--- config.mk ---
export PLATFORM = ihp-sg13g2
export DESIGN_NAME = mem_scan_ctrl
export DESIGN_NICKNAME = d
export VERILOG_FILES = /design/src/rtl/mem_scan_pkg.sv /design/src/rtl/mem_scan_store.sv /design/src/rtl/mem_scan_ctrl.sv
export SDC_FILE = /design/constraint.sdc
export NUM_CORES = 1
export LEC_CHECK = 0
export ABC_AREA = 0
export BUFFER_PORTS_ARGS = -buffer_cell sg13g2_buf_4
export CAP_MARGIN = 15
export CELL_PAD_IN_SITES_DETAIL_PLACEMENT = 1
export CELL_PAD_IN_SITES_GLOBAL_PLACEMENT = 1
export CORE_MARGIN = 30
export CORE_UTILIZATION = 35
export CTS_CLUSTER_SIZE = 5
export DETAILED_ROUTE_END_ITERATION = 10
export PLACE_DENSITY = 0.62
export RECOVER_POWER = 50
export SETUP_SLACK_MARGIN = 0.15
export SLEW_MARGIN = 20
export SYNTH_ARGS = -nofsm -noshare
export SYNTH_HDL_FRONTEND = slang
export SYNTH_SLANG_ARGS = --single-unit
--- constraint.sdc ---
create_clock -name clk -period 1.85 [get_ports clk]
set_clock_uncertainty 0.1 [all_clocks]
set_input_delay 0.2775 -clock clk [delete_from_list [all_inputs] [get_ports clk]]
set_output_delay 0.2775 -clock clk [all_outputs]
set_load 0.01 [all_outputs]
--- src/rtl/mem_scan_pkg.sv ---
// Shared definitions for the memory scan controller.
//   - default geometry (DEPTH/WIDTH), fixed address width, starvation limit
//   - scan FSM state encoding
//   - read-port request bundle used between the controller and its store
package mem_scan_pkg;

    localparam int DEPTH_DEF  = 8;
    localparam int WIDTH_DEF  = 3;
    localparam int AW         = 3;
    localparam int STARVE_DEF = 2;

    typedef enum logic [1:0] {
        IDLE  = 2'd0,
        FETCH = 2'd1,
        HOLD  = 2'd2,
        DONE  = 2'd3
    } scan_state_t;

    // One shared read port; 'scan' steers the result to the scan holding
    // register instead of the random-read register.
    typedef struct packed {
        logic          en;
        logic          scan;
        logic [AW-1:0] addr;
    } rd_port_t;

endpackage

--- src/rtl/mem_scan_store.sv ---
// Storage array for mem_scan_ctrl.
//   clk, rst        : clock, async active-high reset (clears array and outputs)
//   wr_en/addr/data : write port, takes effect on every enabled edge
//   rd              : single read request (enable, destination, address)
//   scan_q          : registered read result for the scan engine
//   rand_q          : registered read result for the random-read port
// A read and a write to the same entry on one edge return the old value.
module mem_scan_store
    import mem_scan_pkg::*;
#(
    parameter int DEPTH = DEPTH_DEF,
    parameter int WIDTH = WIDTH_DEF
) (
    input  logic             clk,
    input  logic             rst,
    input  logic             wr_en,
    input  logic [AW-1:0]    wr_addr,
    input  logic [WIDTH-1:0] wr_data,
    input  rd_port_t         rd,
    output logic [WIDTH-1:0] scan_q,
    output logic [WIDTH-1:0] rand_q
);

    logic [WIDTH-1:0] mem [DEPTH];

    always_ff @(posedge clk or posedge rst) begin
        if (rst) begin
            for (int i = 0; i < DEPTH; i++) mem[i] <= '0;
            scan_q <= '0;
            rand_q <= '0;
        end else begin
            if (wr_en && int'(wr_addr) < DEPTH) mem[wr_addr] <= wr_data;
            // Each holding register only moves when its own client reads,
            // so a presented scan entry survives random reads and vice versa.
            if (rd.en) begin
                if (rd.scan) scan_q <= mem[rd.addr];
                else         rand_q <= mem[rd.addr];
            end
        end
    end

endmodule

--- src/rtl/mem_scan_ctrl.sv ---
// Memory scan controller: a small array that can be dumped entry by entry
// over a valid/ready stream while also serving random single reads.
//   clk, rst                   : clock, async active-high reset
//   wr_en, wr_addr, wr_data    : write port (always active)
//   scan_start                 : begin a dump of entries 0..DEPTH-1 (IDLE only)
//   scan_busy                  : FSM not idle
//   out_valid/ready/addr/data  : scan stream
//   scan_done                  : one-cycle pulse after the last entry is taken
//   rd_req, rd_addr            : random read request (held until acked)
//   rd_ack, rd_data            : random read response, data held between acks
module mem_scan_ctrl
    import mem_scan_pkg::*;
#(
    parameter int DEPTH        = DEPTH_DEF,
    parameter int WIDTH        = WIDTH_DEF,
    parameter int STARVE_LIMIT = STARVE_DEF
) (
    input  logic             clk,
    input  logic             rst,
    input  logic             wr_en,
    input  logic [AW-1:0]    wr_addr,
    input  logic [WIDTH-1:0] wr_data,
    input  logic             scan_start,
    output logic             scan_busy,
    output logic             out_valid,
    input  logic             out_ready,
    output logic [AW-1:0]    out_addr,
    output logic [WIDTH-1:0] out_data,
    output logic             scan_done,
    input  logic             rd_req,
    input  logic [AW-1:0]    rd_addr,
    output logic             rd_ack,
    output logic [WIDTH-1:0] rd_data
);

    localparam int SW = (STARVE_LIMIT < 1) ? 1 : $clog2(STARVE_LIMIT + 1);
    localparam logic [AW-1:0] LAST = AW'(DEPTH - 1);
    localparam logic [SW-1:0] SLIM = SW'(STARVE_LIMIT);

    scan_state_t   state;
    logic [AW-1:0] ptr;
    logic [SW-1:0] starve_cnt;
    logic          in_fetch, scan_gnt, rd_gnt;
    rd_port_t      rd;

    // Random reads win by default; once they have starved the scan
    // STARVE_LIMIT times in a row, the waiting scan takes the port.
    assign in_fetch = (state == FETCH);
    assign scan_gnt = in_fetch && (!rd_req || starve_cnt == SLIM);
    assign rd_gnt   = rd_req && !scan_gnt;

    always_comb begin
        rd      = '0;
        rd.en   = scan_gnt | rd_gnt;
        rd.scan = scan_gnt;
        rd.addr = scan_gnt ? ptr : rd_addr;
    end

    mem_scan_store #(
        .DEPTH (DEPTH),
        .WIDTH (WIDTH)
    ) u_store (
        .clk     (clk),
        .rst     (rst),
        .wr_en   (wr_en),
        .wr_addr (wr_addr),
        .wr_data (wr_data),
        .rd      (rd),
        .scan_q  (out_data),
        .rand_q  (rd_data)
    );

    always_ff @(posedge clk or posedge rst) begin
        if (rst) begin
            state      <= IDLE;
            ptr        <= '0;
            starve_cnt <= '0;
            out_addr   <= '0;
            out_valid  <= 1'b0;
            scan_done  <= 1'b0;
            scan_busy  <= 1'b0;
            rd_ack     <= 1'b0;
        end else begin
            rd_ack <= rd_gnt;

            // Starvation only accrues while the scan is actually waiting.
            if (scan_gnt)
                starve_cnt <= '0;
            else if (in_fetch && rd_gnt)
                starve_cnt <= starve_cnt + SW'(1);

            case (state)
                IDLE: begin
                    if (scan_start) begin
                        ptr       <= '0;
                        scan_busy <= 1'b1;
                        state     <= FETCH;
                    end
                end
                FETCH: begin
                    if (scan_gnt) begin
                        out_addr  <= ptr;
                        out_valid <= 1'b1;
                        state     <= HOLD;
                    end
                end
                HOLD: begin
                    if (out_ready) begin
                        out_valid <= 1'b0;
                        if (ptr == LAST) begin
                            scan_done <= 1'b1;
                            state     <= DONE;
                        end else begin
                            ptr   <= ptr + AW'(1);
                            state <= FETCH;
                        end
                    end
                end
                DONE: begin
                    scan_done <= 1'b0;
                    scan_busy <= 1'b0;
                    state     <= IDLE;
                end
                default: state <= IDLE;
            endcase
        end
    end

endmodule
== Yosys cells after proc, flatten, opt, wreduce, memory -nomap -nowiden ==
Cells that the tools add are included.

* Bits in registers: 44
* Input bits: 15
* Output and inout bits: 13
* Logic and storage cells: 84

* Add/subtract/negate cells: 2
* Order comparisons: 3
* Equal/unequal tests: 10
* Muxes and demuxes: 26
* Bitwise operators: 4
* Reductions and logical operators: 21

{| class="wikitable"
|+ Operators by type and width
! cell !! count
|-
| $bwmux W24 || 1
|-
| $mux W3 || 7
|-
| $mux W2 || 6
|-
| $reduce_bool A2 Y1 || 5
|-
| $bmux W3 S3 || 1
|-
| $demux W3 S3 || 1
|-
| $reduce_and A3 Y1 || 3
|-
| $ge A4 B4 Y1 const B || 2
|-
| $ne A2 B2 Y1 const B || 4
|-
| $not A3 Y4 || 2
|-
| $pmux W2 S4 || 1
|-
| $reduce_and A2 Y1 || 4
|-
| $eq A2 B2 Y1 const B || 3
|-
| $pmux W1 S2 || 3
|-
| $pmux W3 S2 || 1
|-
| $mux W1 || 5
|-
| $logic_and A1 B1 Y1 || 4
|-
| $lt A4 B1 Y1 const B || 1
|-
| $reduce_and A4 Y1 || 1
|-
| $add A3 B1 Y3 const B || 1
|-
| $eq A3 B3 Y1 const B || 1
|-
| $add A2 B1 Y2 const B || 1
|-
| $eq A2 B1 Y1 const B || 1
|-
| $logic_not A1 Y1 || 2
|-
| 5 further kinds || 5
|}

== Longest topological paths before layout ==
Gate-level depths: netlist of run 1.

* Depth after elaboration: 8
* Mapped depth: 7
* Gate-level depth less buffers: 6

== Cells and area by module ==
From an unflattened synthesis of run 1, not the netlist that was laid out.

* Cell total of the unflattened synthesis: 158
* Area total of the unflattened synthesis: 3746.7 µm²

{| class="wikitable"
|+ By module, submodules not included
! module !! instances !! cells each !! area each (µm²) !! seq. area each (µm²)
|-
| mem_scan_store || 1 || 92 || 2531.1 || 1469.7
|-
| mem_scan_ctrl || 1 || 66 || 1215.6 || 685.8
|}

== Worst setup path after synthesis of run 1 ==
Ideal clock, no wire load.

* Path kind: register to register
* From: register state[1]
* To: register u_store.rand_q[2]
* Library setup time: 122 ps
* Arrival time: 1267 ps
* Data required time: 1628 ps
* Slack: 361 ps
* Stages on the path, launching flop included: 8
* Path buffers: 1
* Period minus slack after synthesis: 1489 ps
* Cells stage by stage: dfrbpq_1 -> nand2b_2 -> a21oi_2 -> mux2_2 -> buf_8 -> mux4_1 -> mux2_1 -> mux2_1

* Cells in the longest elaborated chain, start to end: 7
* Elaborated cells on any way between the ends: 12
* Those cells by class: eq/ne (1); mux (4); bitwise (3); reduce/logical (4)

{| class="wikitable"
|+ Ends and longest elaborated chain
! element !! RTL line !! RTL
|-
| start: declaration || mem_scan_ctrl.sv:40 || <nowiki>scan_state_t state;</nowiki>
|-
| start signal: assignment || mem_scan_ctrl.sv:75 || <nowiki>state <= IDLE;</nowiki>
|-
| start signal: assignment || mem_scan_ctrl.sv:97 || <nowiki>state <= FETCH;</nowiki>
|-
| start signal: assignment || mem_scan_ctrl.sv:104 || <nowiki>state <= HOLD;</nowiki>
|-
| $eq A2 B1 Y1 (*) || mem_scan_ctrl.sv:48 || <nowiki>assign in_fetch = (state == FETCH);</nowiki>
|-
| $logic_and A1 B1 Y1 (*) || mem_scan_ctrl.sv:49 || <nowiki>assign scan_gnt = in_fetch && (!rd_req || starve_cnt == SLIM);</nowiki>
|-
| $mux W3 || mem_scan_ctrl.sv:56 || <nowiki>rd.addr = scan_gnt ? ptr : rd_addr;</nowiki>
|-
| $not A3 Y4 (not written as such) || mem_scan_store.sv:37 || <nowiki>else rand_q <= mem[rd.addr];</nowiki>
|-
| $bmux W3 S3 || mem_scan_store.sv:37 ||
|-
| $mux W3 (not written as such) (2 in series) || mem_scan_store.sv:37 ||
|-
| end signal: assignment || mem_scan_store.sv:37 ||
|-
| end: declaration || mem_scan_store.sv:21 || <nowiki>output logic [WIDTH-1:0] rand_q</nowiki>
|}

Every way passes the cells marked *; elsewhere a longest branch is shown, timed or not. The select of a mux whose other input is x is not followed.
A chain may end at the register's enable or synchronous reset.

== Worst setup path in the final report of run 1 ==
* From: register state[1]
* To: register u_store.rand_q[0]

The elaborated chain is that of the path after synthesis.

==> run summary, run 1 <==
The Metal2 track demand over resource is 8.91%. The effective utilization at floorplan is 35.5%. By area the synthesized netlist is led by sg13g2_dfrbpq_1, sg13g2_mux2_1, sg13g2_mux4_1, sg13g2_a21oi_1, sg13g2_mux2_2. The cell count of the worst reg-to-reg path is 6. For this run, global-route usage on Metal3 was measured as 6.12%. In the routed layout, each cell is associated on average with a via count of 6.71. The buffer type at the clock tree root is sg13g2_buf_4. The total net switching power came out at 0.576 mW.

The synthesized design spends more area on one cell type than any other, namely sg13g2_dfrbpq_1. The power share of the sequential group came out at 62.8%. The final route contains 1321 vias. The total of endpoints with negative setup slack in the final report came out at 0. The wire length on Metal3 came out at 3.19 mm. The portion of netlist area occupied by mux cells is around 27%. The total global routing overflow is 0. Setup repair after global routing left no endpoint under its margin.

The max-fanout violation count was 0. The residual antenna-violating net count after detailed routing is 0. The fraction of the cycle the final worst path needs is between 80 and 90%. The area fraction in compound gates after synthesis is 4.66%. The most congested layer reported by global routing is Metal2. Of the total synthesized cell area, the portion taken by XOR and XNOR cells is 0%. The internal power consumption came out at 2.22 mW. Among all flip-flop cells after synthesis, the most frequent one is sg13g2_dfrbpq_1.

The element type at the critical path end is a flip-flop. The number of nets in the layout came out at 210. The Metal2 routed wirelength after detailed routing is 3.48 mm. The detailed router finished its first iteration with 61 violations. After clock tree synthesis, the clock-pin slew on the worst setup and hold paths is 0.05 ns.

The final setup TNS came out at 0 ns. The distinct cell type count of the synthesized netlist is 23. Compared with the post-synthesis result, the final layout area differs by 14.4%. The count of TritonRoute iterations in the first routing pass is 4. The largest fanout on the critical path came out at 8. The aggregate global-route resource usage is 3.68%. The synthesized netlist cell count came out at approximately 150. For the worst setup path, the data required time is 1.87 ns. The tightest min-delay check is of the in -> reg type. The tightest slew margin relative to the limit is 85.7%. For this run, the number of Yosys warnings is 1.

The row count is 27. After synthesis, the largest family of logic cells by area is multiplexers. The horizontal die dimension is 163 um. The number of remaining DRC errors came out at 0. Power comes to 2.80 mW. In this run the tool buffered the top-level ports with 27 buffer cells.

The area fraction in and, or, nand and nor cells after synthesis came out at between 7 and 8%. Across the run, the number of max-cap violations was 0. The cell area that synthesis handed to floorplanning was 3700 um2. The highest attainable clock frequency came out at 0.623 GHz.

The antenna diode count is 0. The flow inserted 0 tap cells. The flow ran to the end, and the final reports show no timing, DRC or antenna violations. The routed design has 6.72 mm of wire. When the netlist entered floorplanning its net count stood at between 150 and 200.

The maximum buffer depth of the clock tree came out at 2. Gates resized during post-CTS repair numbered 0. The depth of the CTS H-tree is 3. The start of the worst register-to-register path is state[1]$_DFFE_PP0P_.

In the layout the commonest cells are sg13g2_dfrbpq_1, sg13g2_mux2_1, sg13g2_buf_4, sg13g2_inv_1, sg13g2_buf_1. The post-CTS setup-driven buffer insertion count came out at 0. At the pin with the least slew margin, the transition time is 0.360 ns. The first global-routing pass estimated slightly above 10 mm of wire.

The number of max-slew violations in the final report came to 0. The number of global-route vias before repair came to 1493. The setup path with the least slack is of type reg -> reg. The floorplan core area is 10400 um2. The worst hold slack is ~0.17 ns. The worst register-to-register path ends at u_store.rand_q[0]$_DFFE_PP0P_. For hold timing, the worst endpoint is u_store.mem[23]$_DFFE_PP0P_.

The top-level port count came out at 28. Once detailed placement completed, the half-perimeter wirelength came to 5.39 mm. Buffers inserted to repair hold after CTS numbered 0. The startpoint of the most critical hold path is wr_data[2]. The Metal4 wire length came out at 50 um. The synthesized design contains 44 register bits.

The number of buffers created by CTS came out at 9. The switching share of power is slightly above 20%. The part of the total power dissipated in the clock network came out at 14.2%.

The setup slack of the worst register-to-register path came out at 0.25 ns. The full die area is around 27000 um2. The clock period minus worst slack is 1.60 ns. The share of the Yosys chip area taken by registers is 58.3%.

Clock latency on the worst-skew pair, taken at its later pin, is 0.23 ns. Routability-driven placement finished with a final weighted congestion of 0.504. The maximum vdd drop is 0.00693 V. STA classifies the critical path startpoint as a flip-flop.

The Metal4 track demand over resource in global routing is 0%. After synthesis, the mean cell area works out to ~25 um2. The routed length per placed instance came out at 34.1 um. The TritonCTS sink count came out at 44. The leakage power figure is around 400 nW. The cell depth of the worst hold path came out at 2.

The share of Yosys cell area claimed by the top area cell type came out at 58.3%. The CTS tree is done. Entering global routing, the biggest net connects 9 pins. The power density over cell area came out at 661 nW/um2. The initial antenna violation count was 0. The height of the die is 163 um. The most common library cell in the layout ignoring fill and taps is sg13g2_dfrbpq_1. Combinational logic is responsible for 23.1% of the overall power. The hold violation total from the final report was 0. The share of post-route cells with drive strength above 1 is 19.8%. The data arrival time of the critical path is about 1.6 ns.
routing by layer:
metal   vias to the layer above  share of wire [%]
Metal1                      677                  -
Metal2                      634                 52
Metal3                       10                 47
Metal4                        0               0.74
Metal5                        -                  0
registers in the layout, summed over array words and instances (netlist names):
register,count
out_addr,3
out_valid,1
ptr,3
rd_ack,1
scan_busy,1
scan_done,1
starve_cnt,2
state,2
u_store.mem,24
u_store.rand_q,3
u_store.scan_q,3
cell usage after synthesis (2+ instances only):
cell / instances
sg13g2_o21ai_1: 3
sg13g2_nor2_1: 2
sg13g2_dfrbpq_1: 44
sg13g2_mux2_2: 4
sg13g2_a21oi_1: 9
sg13g2_mux2_1: 38
sg13g2_buf_8: 2
sg13g2_nor2b_1: 3
sg13g2_nand2_1: 7
sg13g2_mux4_1: 6
sg13g2_nand3_1: 3
sg13g2_nand2b_1: 6
sg13g2_inv_1: 9
sg13g2_a21o_1: 3
sg13g2_nor3_1: 4
final cells by class:
| cell class | instances | area (um2) |
|---|---|---|
| clock buffers | 9 | 131 |
| clock inverters | 4 | 21.8 |
| fillers | 684 | 6200 |
| inverters | 9 | 49.0 |
| multi-input cells | 96 | 1450 |
| flip-flops and latches | 44 | 2160 |
| repair buffers | 35 | 428 |
how the worst max path moves through the flow:
| stage | end | startpoint | depth (start not counted) |
|---|---|---|---|
| detailed placement | u_store.rand_q[0]$_DFFE_PP0P_ | state[1]$_DFFE_PP0P_ | 6 |
| finish | u_store.rand_q[0]$_DFFE_PP0P_ | state[1]$_DFFE_PP0P_ | 6 |
| floorplan | u_store.rand_q[2]$_DFFE_PP0P_ | state[1]$_DFFE_PP0P_ | 7 |
| CTS | u_store.rand_q[0]$_DFFE_PP0P_ | state[1]$_DFFE_PP0P_ | 6 |
| global route | u_store.rand_q[0]$_DFFE_PP0P_ | state[1]$_DFFE_PP0P_ | 6 |
| global placement | u_store.rand_q[1]$_DFFE_PP0P_ | state[1]$_DFFE_PP0P_ | 6 |
power groups by stage:
| stage | combinational [mW] | clock [mW] | sequential, mW |
|---|---|---|---|
| after floorplan | 0.444 | 0 | 1.75 |
| after global placement | 0.651 | 0 | 1.77 |
| after detailed placement | 0.661 | 0 | 1.78 |
| after CTS | 0.663 | 0.411 | 1.76 |
| after global routing | 0.708 | 0.448 | 1.78 |
| final | 0.645 | 0.396 | 1.76 |
metrics by stage:
step	util, %	area, um2	worst slack (ns)	std cells
2_1_floorplan	-	3700	0.361	151
3_3_place_gp	39.3	4100	0.297	184
3_5_place_dp	39.3	4100	0.265	184
4_1_cts	40.8	4260	0.245	197
5_1_grt	40.6	4230	0.152	197
6_report	40.6	4230	0.245	197
cells by family after synthesis:
family	count (synthesis)
flip-flops	44
AO/OA/AOI/OAI	17
AND/OR/NAND/NOR	31
buffers and inverters	11
multiplexers	48
critical path, stage by stage (launching register included):
cell and delay (ns):
sg13g2_dfrbpq_1 0.24, sg13g2_nand2b_2 0.19, sg13g2_a21oi_2 0.14, sg13g2_mux2_1 0.29, sg13g2_mux4_1 0.30, sg13g2_mux2_1 0.13, sg13g2_mux2_1 0.11
(Power assumes the default switching activity.)
==> run 2, diff against run 1 <==
ABC_AREA = 1   (was 0)
PLACE_DENSITY = 0.66   (was 0.62)
==> run summary, run 2 <==
Compared with the post-synthesis result, the final layout area differs by 15.7%. After the last flow step, the layout net total stands at 312. The TritonCTS sink count is 44. In this run the cell area of the synthesized design comes to 3820 um2.

The routed length per placed instance is 25.8 um. Walking the worst path, the cells encountered are inv_2 -> nor2_2 -> nand3_1 -> nand2_1 -> buf_1 -> nand2_1 -> nand3_1 -> nand3_1 -> nand3_1 -> nand2_1. Counting tap cells, the placed design contains a total of 286 instances.

The sequential area share after synthesis is 56.4%. The detail-routed via count per cell came out at 5.99. The number of nets in the synthesized netlist is about 260. The share of post-route cells with drive strength above 1 came out at 13.7%. The residual antenna-violating net count after detailed routing is 0. The weighted congestion reported at the end of routability-driven placement is 0.488. In the synthesized netlist the dominant register cell turns out to be sg13g2_dfrbpq_1. The effective utilization at floorplan came out at 36.0%. For this run, the detailed router's first-pass iteration total came to 4. The number of buffers created by CTS is 9. The flip-flop count of the largest register after layout is 24. The distinct cell type count of the synthesized netlist is 19. In the synthesized netlist, the cells that appear most often are sg13g2_nand2_1, sg13g2_dfrbpq_1, sg13g2_nand3_1. In this run the most critical hold path is launched from wr_data[0]. The most common library cell in the layout ignoring fill and taps is sg13g2_nand2_1. The count of hold-fix buffers inserted at cts is 0. The area fraction in and, or, nand and nor cells after synthesis is 28.3%. Across all layers, the routed design uses 1792 vias. The data arrival time of the critical path came out at 1.56 ns. The floorplan core area is between 10000 and 15000 um2.

The height of the die is ~160 um. The Metal2 routed wirelength after detailed routing came out at 3.84 mm. The routed design could run at a clock period as short as 1.54 ns. The post-DP HPWL came out at approximately 6.2 mm. After detailed routing, the Metal4 layer carries 95 um of wire. The tree is rooted in a sg13g2_buf_4. STA puts the critical path data required time at 1.87 ns. In this run the critical register-to-register path is captured at u_store.rand_q[1]$_DFFE_PP0P_. The share of Yosys cell area claimed by the top area cell type came out at 56.4%. The element type at the critical path end is a flip-flop.

The capture point of the critical path is u_store.rand_q[1]$_DFFE_PP0P_. Of all nets on the critical path, the largest fanout is 8. The synthesized netlist cell count is around 250. The critical path starts at state[0]$_DFFE_PP0P_. The initial antenna violation count came out at 0. The maximum vdd drop came out at 0.00448 V. The share of the core filled with cells is 41.6%. Summing the areas of all compound-gate instances in the mapped netlist gives 9.39% of the synthesized area. The post-route worst setup slack is 0.309 ns. The row count is 27. For the pin with the worst max-slew slack, the measured transition is 0.407 ns. The leakage power figure is ~380 nW. The synthesized area divided by synthesized cell count is 15.5 um2. The number of max-slew violations in the final report is 0. The worst hold slack came out at 0.110 ns. The wire length on Metal3 is between 3 and 4 mm.

The number of register bits inferred by synthesis is 44. Input and output buffers added on the ports amount to 27. Among all stages on the critical path, the largest delay is contributed by sg13g2_dfrbpq_1.

The antenna diode count came out at 0. The max capacitance violation total came out at 0. The setup slack of the worst register-to-register path came out at 0.31 ns. The number of DRC markers in iteration 0 came out at 70. The top-level port count is 28. The portion of netlist area occupied by mux cells is 0%. The combined buffer and inverter count along the critical path came out at 2. The count of synthesis-stage warnings from yosys came out at 1.

The most common cell in the synthesized netlist is sg13g2_nand2_1. Setup repair after global routing left no endpoint under its margin. The pin count of the biggest net entering global routing came out at 9. The most prevalent standard cell on the critical path is sg13g2_nand3_1. The hold violation total from the final report came out at 0. Of the total synthesized cell area, the portion taken by XOR and XNOR cells is 0%. The number of tapcells came out at 0.

After clock tree synthesis, the clock-pin slew on the worst setup and hold paths is 0.04 ns. Counting the fill cells in the layout gives 766. The H-tree was split into 3 levels. The cell family contributing the most delay on the critical path is simple AND/OR/NAND/NOR gates. Counting along the longest clock path gives a buffer depth of 2. The path class of the tightest hold or removal check is in -> reg. Counting cells, the worst reg-to-reg path comes to 10. The power density over cell area came out at 650 nW/um2. After synthesis, the cell types taking the most area are sg13g2_dfrbpq_1, sg13g2_nand2_1, sg13g2_nand3_1, sg13g2_o21ai_1, sg13g2_inv_1. The post-CTS setup-driven buffer insertion count is 0. The depth of the critical timing path with buffers and inverters included came out at 10.

Gates resized during post-CTS repair numbered 0. TritonCTS built the clock tree. Global routing finished with a remaining overflow of 0. The final cell count without fillers came out at 299.

After synthesis, the largest family of logic cells by area is simple AND/OR/NAND/NOR gates. The final setup TNS came out at 0 ns. Across every metal layer, demand over resource in global routing totals 4.13%. Of all cell types, the one taking the most synthesized area is sg13g2_dfrbpq_1. The worst setup slack after placement is 0.299 ns. The number of global-route vias before repair is 1977. The full die area came out at 27100 um2. The total of endpoints with negative setup slack in the final report came out at 0. In the layout the commonest cells are sg13g2_nand2_1, sg13g2_dfrbpq_1, sg13g2_inv_1, sg13g2_nand3_1, sg13g2_buf_4. Static timing analysis puts the maximum clock frequency at 0.649 GHz. The clock insertion delay at the later pin of the skew report came out at 0.24 ns. The max-fanout violation count came out at 0. The cell depth of the worst hold path is 3.

The worst setup path is of the reg -> reg kind. In the routed design, unresolved DRC markers number 0. Ranked by flip-flop count, first place goes to u_store.mem.

The total detailed-routing wirelength is 7.70 mm. The global-route wire length before repair came out at about 12 mm. In this design, the stage delay of the slowest critical-path cell is 0.23 ns.

The run finished with clean final reports. Measured against its own limit, the worst slew margin works out to 83.8%. The worst setup path is launched from a flip-flop.

The fraction of the cycle the final worst path needs is 83.3%. In this run the horizontal extent of the chip is about 160 um. The startpoint identified for the worst register-to-register timing path is state[0]$_DFFE_PP0P_.
run 2: cell types whose count changed after synthesis, sizes merged, moves of 6 or more:
cell,previous run,this run
inv,9,34
mux2,42,0
mux4,6,0
nand2,7,55
nand3,3,35
nand3b,0,8
nor2,2,12
o21ai,3,25
run 2: per-stage QoR:
step / cell area [um2] / power, mW
CTS: 4440 / 2.92
floorplan: 3820 / 2.21
detailed placement: 4290 / 2.52
global placement: 4290 / 2.51
global route: 4430 / 3.06
finish: 4430 / 2.88
run 2: final cells by class:
| class | count | area (um2) | share of cell area, % |
|---|---|---|---|
| Clock inverter | 4 | 21.8 | 0.492 |
| Inverter | 34 | 189 | 4.26 |
| Multi-Input combinational cell | 166 | 1440 | 32.6 |
| Clock buffer | 9 | 131 | 2.95 |
| Timing Repair Buffer | 42 | 486 | 11.0 |
| Sequential cell | 44 | 2160 | 48.7 |
run 2: metal layers:
layer,share of wire (%),vias up,GRT usage [%]
Metal3,49,15,7.31
Metal1,-,944,-
Metal4,1.2,0,0
Metal5,0,-,0
Metal2,50,833,9.39
run 2: how the worst min path moves through the flow:
stage	to
final	u_store.mem[6]$_DFFE_PP0P_
after CTS	u_store.mem[6]$_DFFE_PP0P_
after detailed placement	u_store.mem[23]$_DFFE_PP0P_
after floorplan	starve_cnt[1]$_DFFE_PP0P_
after global placement	u_store.mem[5]$_DFFE_PP0P_
after global routing	u_store.mem[8]$_DFFE_PP0P_
run 2: worst register-to-register path, stage delays in order, from the launching register on:
cell and delay [ns]:
sg13g2_dfrbpq_1 0.23, sg13g2_inv_2 0.05, sg13g2_nor2_2 0.13, sg13g2_nand3_1 0.21
sg13g2_nand2_1 0.15, sg13g2_buf_1 0.17, sg13g2_nand2_1 0.09, sg13g2_nand3_1 0.05
sg13g2_nand3_1 0.12, sg13g2_nand3_1 0.08, sg13g2_nand2_1 0.05
run 2: report_power, final:
group / total (mW) / internal [mW] / switching, mW
Sequential: 1.76 / 1.66 / 0.100
Combinational: 0.718 / 0.316 / 0.402
Clock: 0.401 / 0.185 / 0.215
run 2: kinds of logic (layout without fill, tap and decap cells):
| group | Yosys count | count (layout) |
|---|---|---|
| and+or+nand+nor | 127 | 127 |
| buffers and inverters | 37 | 89 |
| DFF | 44 | 44 |
| AOI/OAI and AO/OA | 39 | 39 |
==> run 3, diff against run 2 <==
ABC_AREA = 0   (was 1)
PLACE_DENSITY = 0.65   (was 0.66)
clock period = 1.3 ns   (was 1.85 ns; I/O delays follow)
==> run summary, run 3 (synthesis results as in run 1) <==
The flow ran to the end, but the final reports show violations. The highest attainable clock frequency came out at between 0.7 and 0.8 GHz. The hold violation total from the final report came to 0. The tightest slew margin relative to the limit came out at between 80% and 90%.

In this run the number of H-tree levels came out at 3. For this run, the slowest stage of the critical path takes 0.19 ns. The capture point of the worst reg-to-reg path is u_store.scan_q[0]$_DFFE_PP0P_. The count of input and output buffers is 27. In the layout the commonest cells are sg13g2_dfrbpq_1, sg13g2_mux2_1, sg13g2_buf_4, sg13g2_buf_1, sg13g2_inv_1.

The kind of cell adding the most delay to the critical path is multiplexers. The worst endpoint required time came out at approximately 1.3 ns. The finished layout holds 217 standard cells, fillers aside. For the worst flop-to-flop path, the logic depth is 7. The initial antenna violation count is 0.

The row count came out at 27. The type of the worst setup path is reg -> reg. The routed length per placed instance is roughly 32 um. The number of global-route vias before repair is 1509.

The number of DRC markers in iteration 0 is between 70 and 80. The combined buffer and inverter count along the critical path is 1. The number of tapcells came out at 0. The flip-flop count of the largest register after layout is 24.

The path class of the lowest-slack min-delay path is in -> reg. The share of post-route cells with drive strength above 1 came out at ~22%. The kind of launch point of the worst setup path is a flip-flop. The leakage power figure came out at 383 nW.

The total detailed-routing wirelength is 6.99 mm. In this run the worst path has a maximum fanout of 5. The critical path ends at u_store.scan_q[0]$_DFFE_PP0P_. The root buffer cell chosen for the clock tree is sg13g2_buf_4. The total of fill cells in the finished design came out at 688. The depth of the critical timing path with buffers and inverters included is 7. The final setup TNS came out at -0.288 ns. The pin count of the biggest net entering global routing is 9. The effective utilization at floorplan came out at 35.5%. For the pin with the worst max-slew slack, the measured transition is between 0.3 and 0.4 ns. Setup slack on the worst reg-to-reg path comes out at -0.06 ns. TritonCTS built the clock tree. Setup repair after global routing could not meet its margin everywhere.

The global-route wire length before repair came out at between 10 and 15 mm. The overall power consumption is 4.12 mW. The fraction of the cycle the final worst path needs is 105%. The count of TritonRoute iterations in the first routing pass is 5. The total via count in the routed design is between 1000 and 1500. The worst register-to-register path begins at starve_cnt[0]$_DFFE_PP0P_. After routing the design area is 4430 um2. Power spread over the standard cell area amounts to between 900 and 1000 nW/um2. The data arrival time of the critical path is 1.38 ns. The number of nets in the layout came out at around 230.

The cell total after placement is just under 200. STA classifies the critical path endpoint as a flip-flop. The clock passes through at most 2 buffers. The horizontal die dimension came out at 163 um. In this run the worst setup path begins at starve_cnt[0]$_DFFE_PP0P_. The TritonCTS sink count is 44.

The number of max-slew violations in the final report was 0. In the post-route analysis, the smallest setup slack over all paths is -0.0641 ns. The worst-path cell with the longest stage delay is sg13g2_dfrbpq_1. Global routing used 3.68% of the available tracks across all layers. The max capacitance violation total is 0. The floorplan step defined a die boundary enclosing 26500 um2.

The max-fanout violation count came out at 0. The post-detailed-placement cell area is 4210 um2. The detail-routed via count per cell came out at 6.27.

The most common library cell in the layout ignoring fill and taps is sg13g2_dfrbpq_1. In this run the vertical extent of the chip is 163 um. The post-DP HPWL came out at about 5.6 mm. The weighted congestion reported at the end of routability-driven placement is between 0.4 and 0.5. Hold is met by 0.0856 ns.

In this run, CTS created clock tree buffers numbering 9. The most prevalent standard cell on the critical path is sg13g2_mux2_1. The checks that failed: setup timing.

The floorplan core area is 10400 um2. Cells fill 42.5% of the core in the end. The top-level port count came out at 28. Clock-pin slew was measured on the worst setup and hold paths at 0.05 ns.

The count of hold-fix buffers inserted at cts came out at 0. The worst path in the final design needs a cycle of 1.36 ns, including I/O delays and setup. The maximum vdd drop is 0.00636 V. The area added between synthesis and finish came out at 19.8%.

The clock insertion delay at the later pin of the skew report came out at 0.23 ns. Setup violations remaining at the end of the flow were counted as 6. For this run, design rule violations remaining after detail routing come to 0. More flip-flops sit in one register than any other, and that register is u_store.mem.

The critical path goes through nand2b_2 -> a21oi_2 -> mux2_1 -> buf_8 -> mux4_1 -> mux2_1 -> mux2_1. The antenna diode count is 0. The total global routing overflow came out at 0.

The worst setup slack after placement came out at -0.0442 ns. The residual antenna-violating net count after detailed routing came out at 0.
run 3: cell count changes in the layout (fill, tap and decap cells not counted), moves of 4 or more:
cell             change
sg13g2_o21ai_1      -22
sg13g2_nand3b_1      -8
sg13g2_mux4_1        +6
sg13g2_inv_1        -24
sg13g2_nand3_1      -32
sg13g2_nand2_1      -44
sg13g2_nand2_2       -4
sg13g2_nor2_1        -9
sg13g2_mux2_2        +4
sg13g2_buf_1        +10
sg13g2_mux2_1       +38
run 3: per-layer routing:
metal | track usage, % | share of wire, % | wire, um | vias to the layer above
Metal3 | 5.90 | 44 | 3070 | 17
Metal2 | 9.20 | 54 | 3780 | 624
Metal5 | 0 | 0 | 0 | -
Metal4 | 0 | 2.0 | 140 | 0
Metal1 | - | - | - | 719
run 3: what timing repair did:
item	4_1_cts	5_1_grt
cloned	0	0
resized for setup	0	5
pin swaps	1	2
setup buffers	3	3
setup endpoints to repair	6	7
hold endpoints to repair	0	0
run 3: worst min-delay path by stage:
stage                                     start                         end  slack [ns]  cells after the start
final                                wr_data[1]  u_store.mem[4]$_DFFE_PP0P_        0.09                      2
after global routing                 wr_data[1]  u_store.mem[4]$_DFFE_PP0P_        0.06                      2
after CTS                            wr_data[2]  u_store.mem[8]$_DFFE_PP0P_        0.08                      2
after detailed placement  scan_done$_DFFE_PP0P_       scan_done$_DFFE_PP0P_        0.20                      2
after global placement    scan_done$_DFFE_PP0P_       scan_done$_DFFE_PP0P_        0.18                      2
after floorplan           scan_done$_DFFE_PP0P_       scan_done$_DFFE_PP0P_        0.19                      2
run 3: report_power, final:
part / switching (mW) / internal [mW]
Combinational: 0.401 / 0.651
Clock: 0.302 / 0.289
Sequential: 0.160 / 2.32
Total: 0.863 / 3.26
run 3: final cells by class:
type	count	area (um2)	share of cell area, %
sequential	44	2160	48.7
multi-input combinational	96	1460	33.0
timing repair buffer	52	584	13.2
clock buffer	12	152	3.44
inverter	9	50.8	1.15
clock inverter	4	21.8	0.491
run 3: worst register-to-register path, stage by stage, from the launching register on:
cell and delay [ns]:
sg13g2_dfrbpq_1 0.19, sg13g2_nand2b_2 0.12, sg13g2_a21oi_2 0.11, sg13g2_mux2_1 0.19
sg13g2_buf_8 0.09, sg13g2_mux4_1 0.19, sg13g2_mux2_1 0.13, sg13g2_mux2_1 0.12
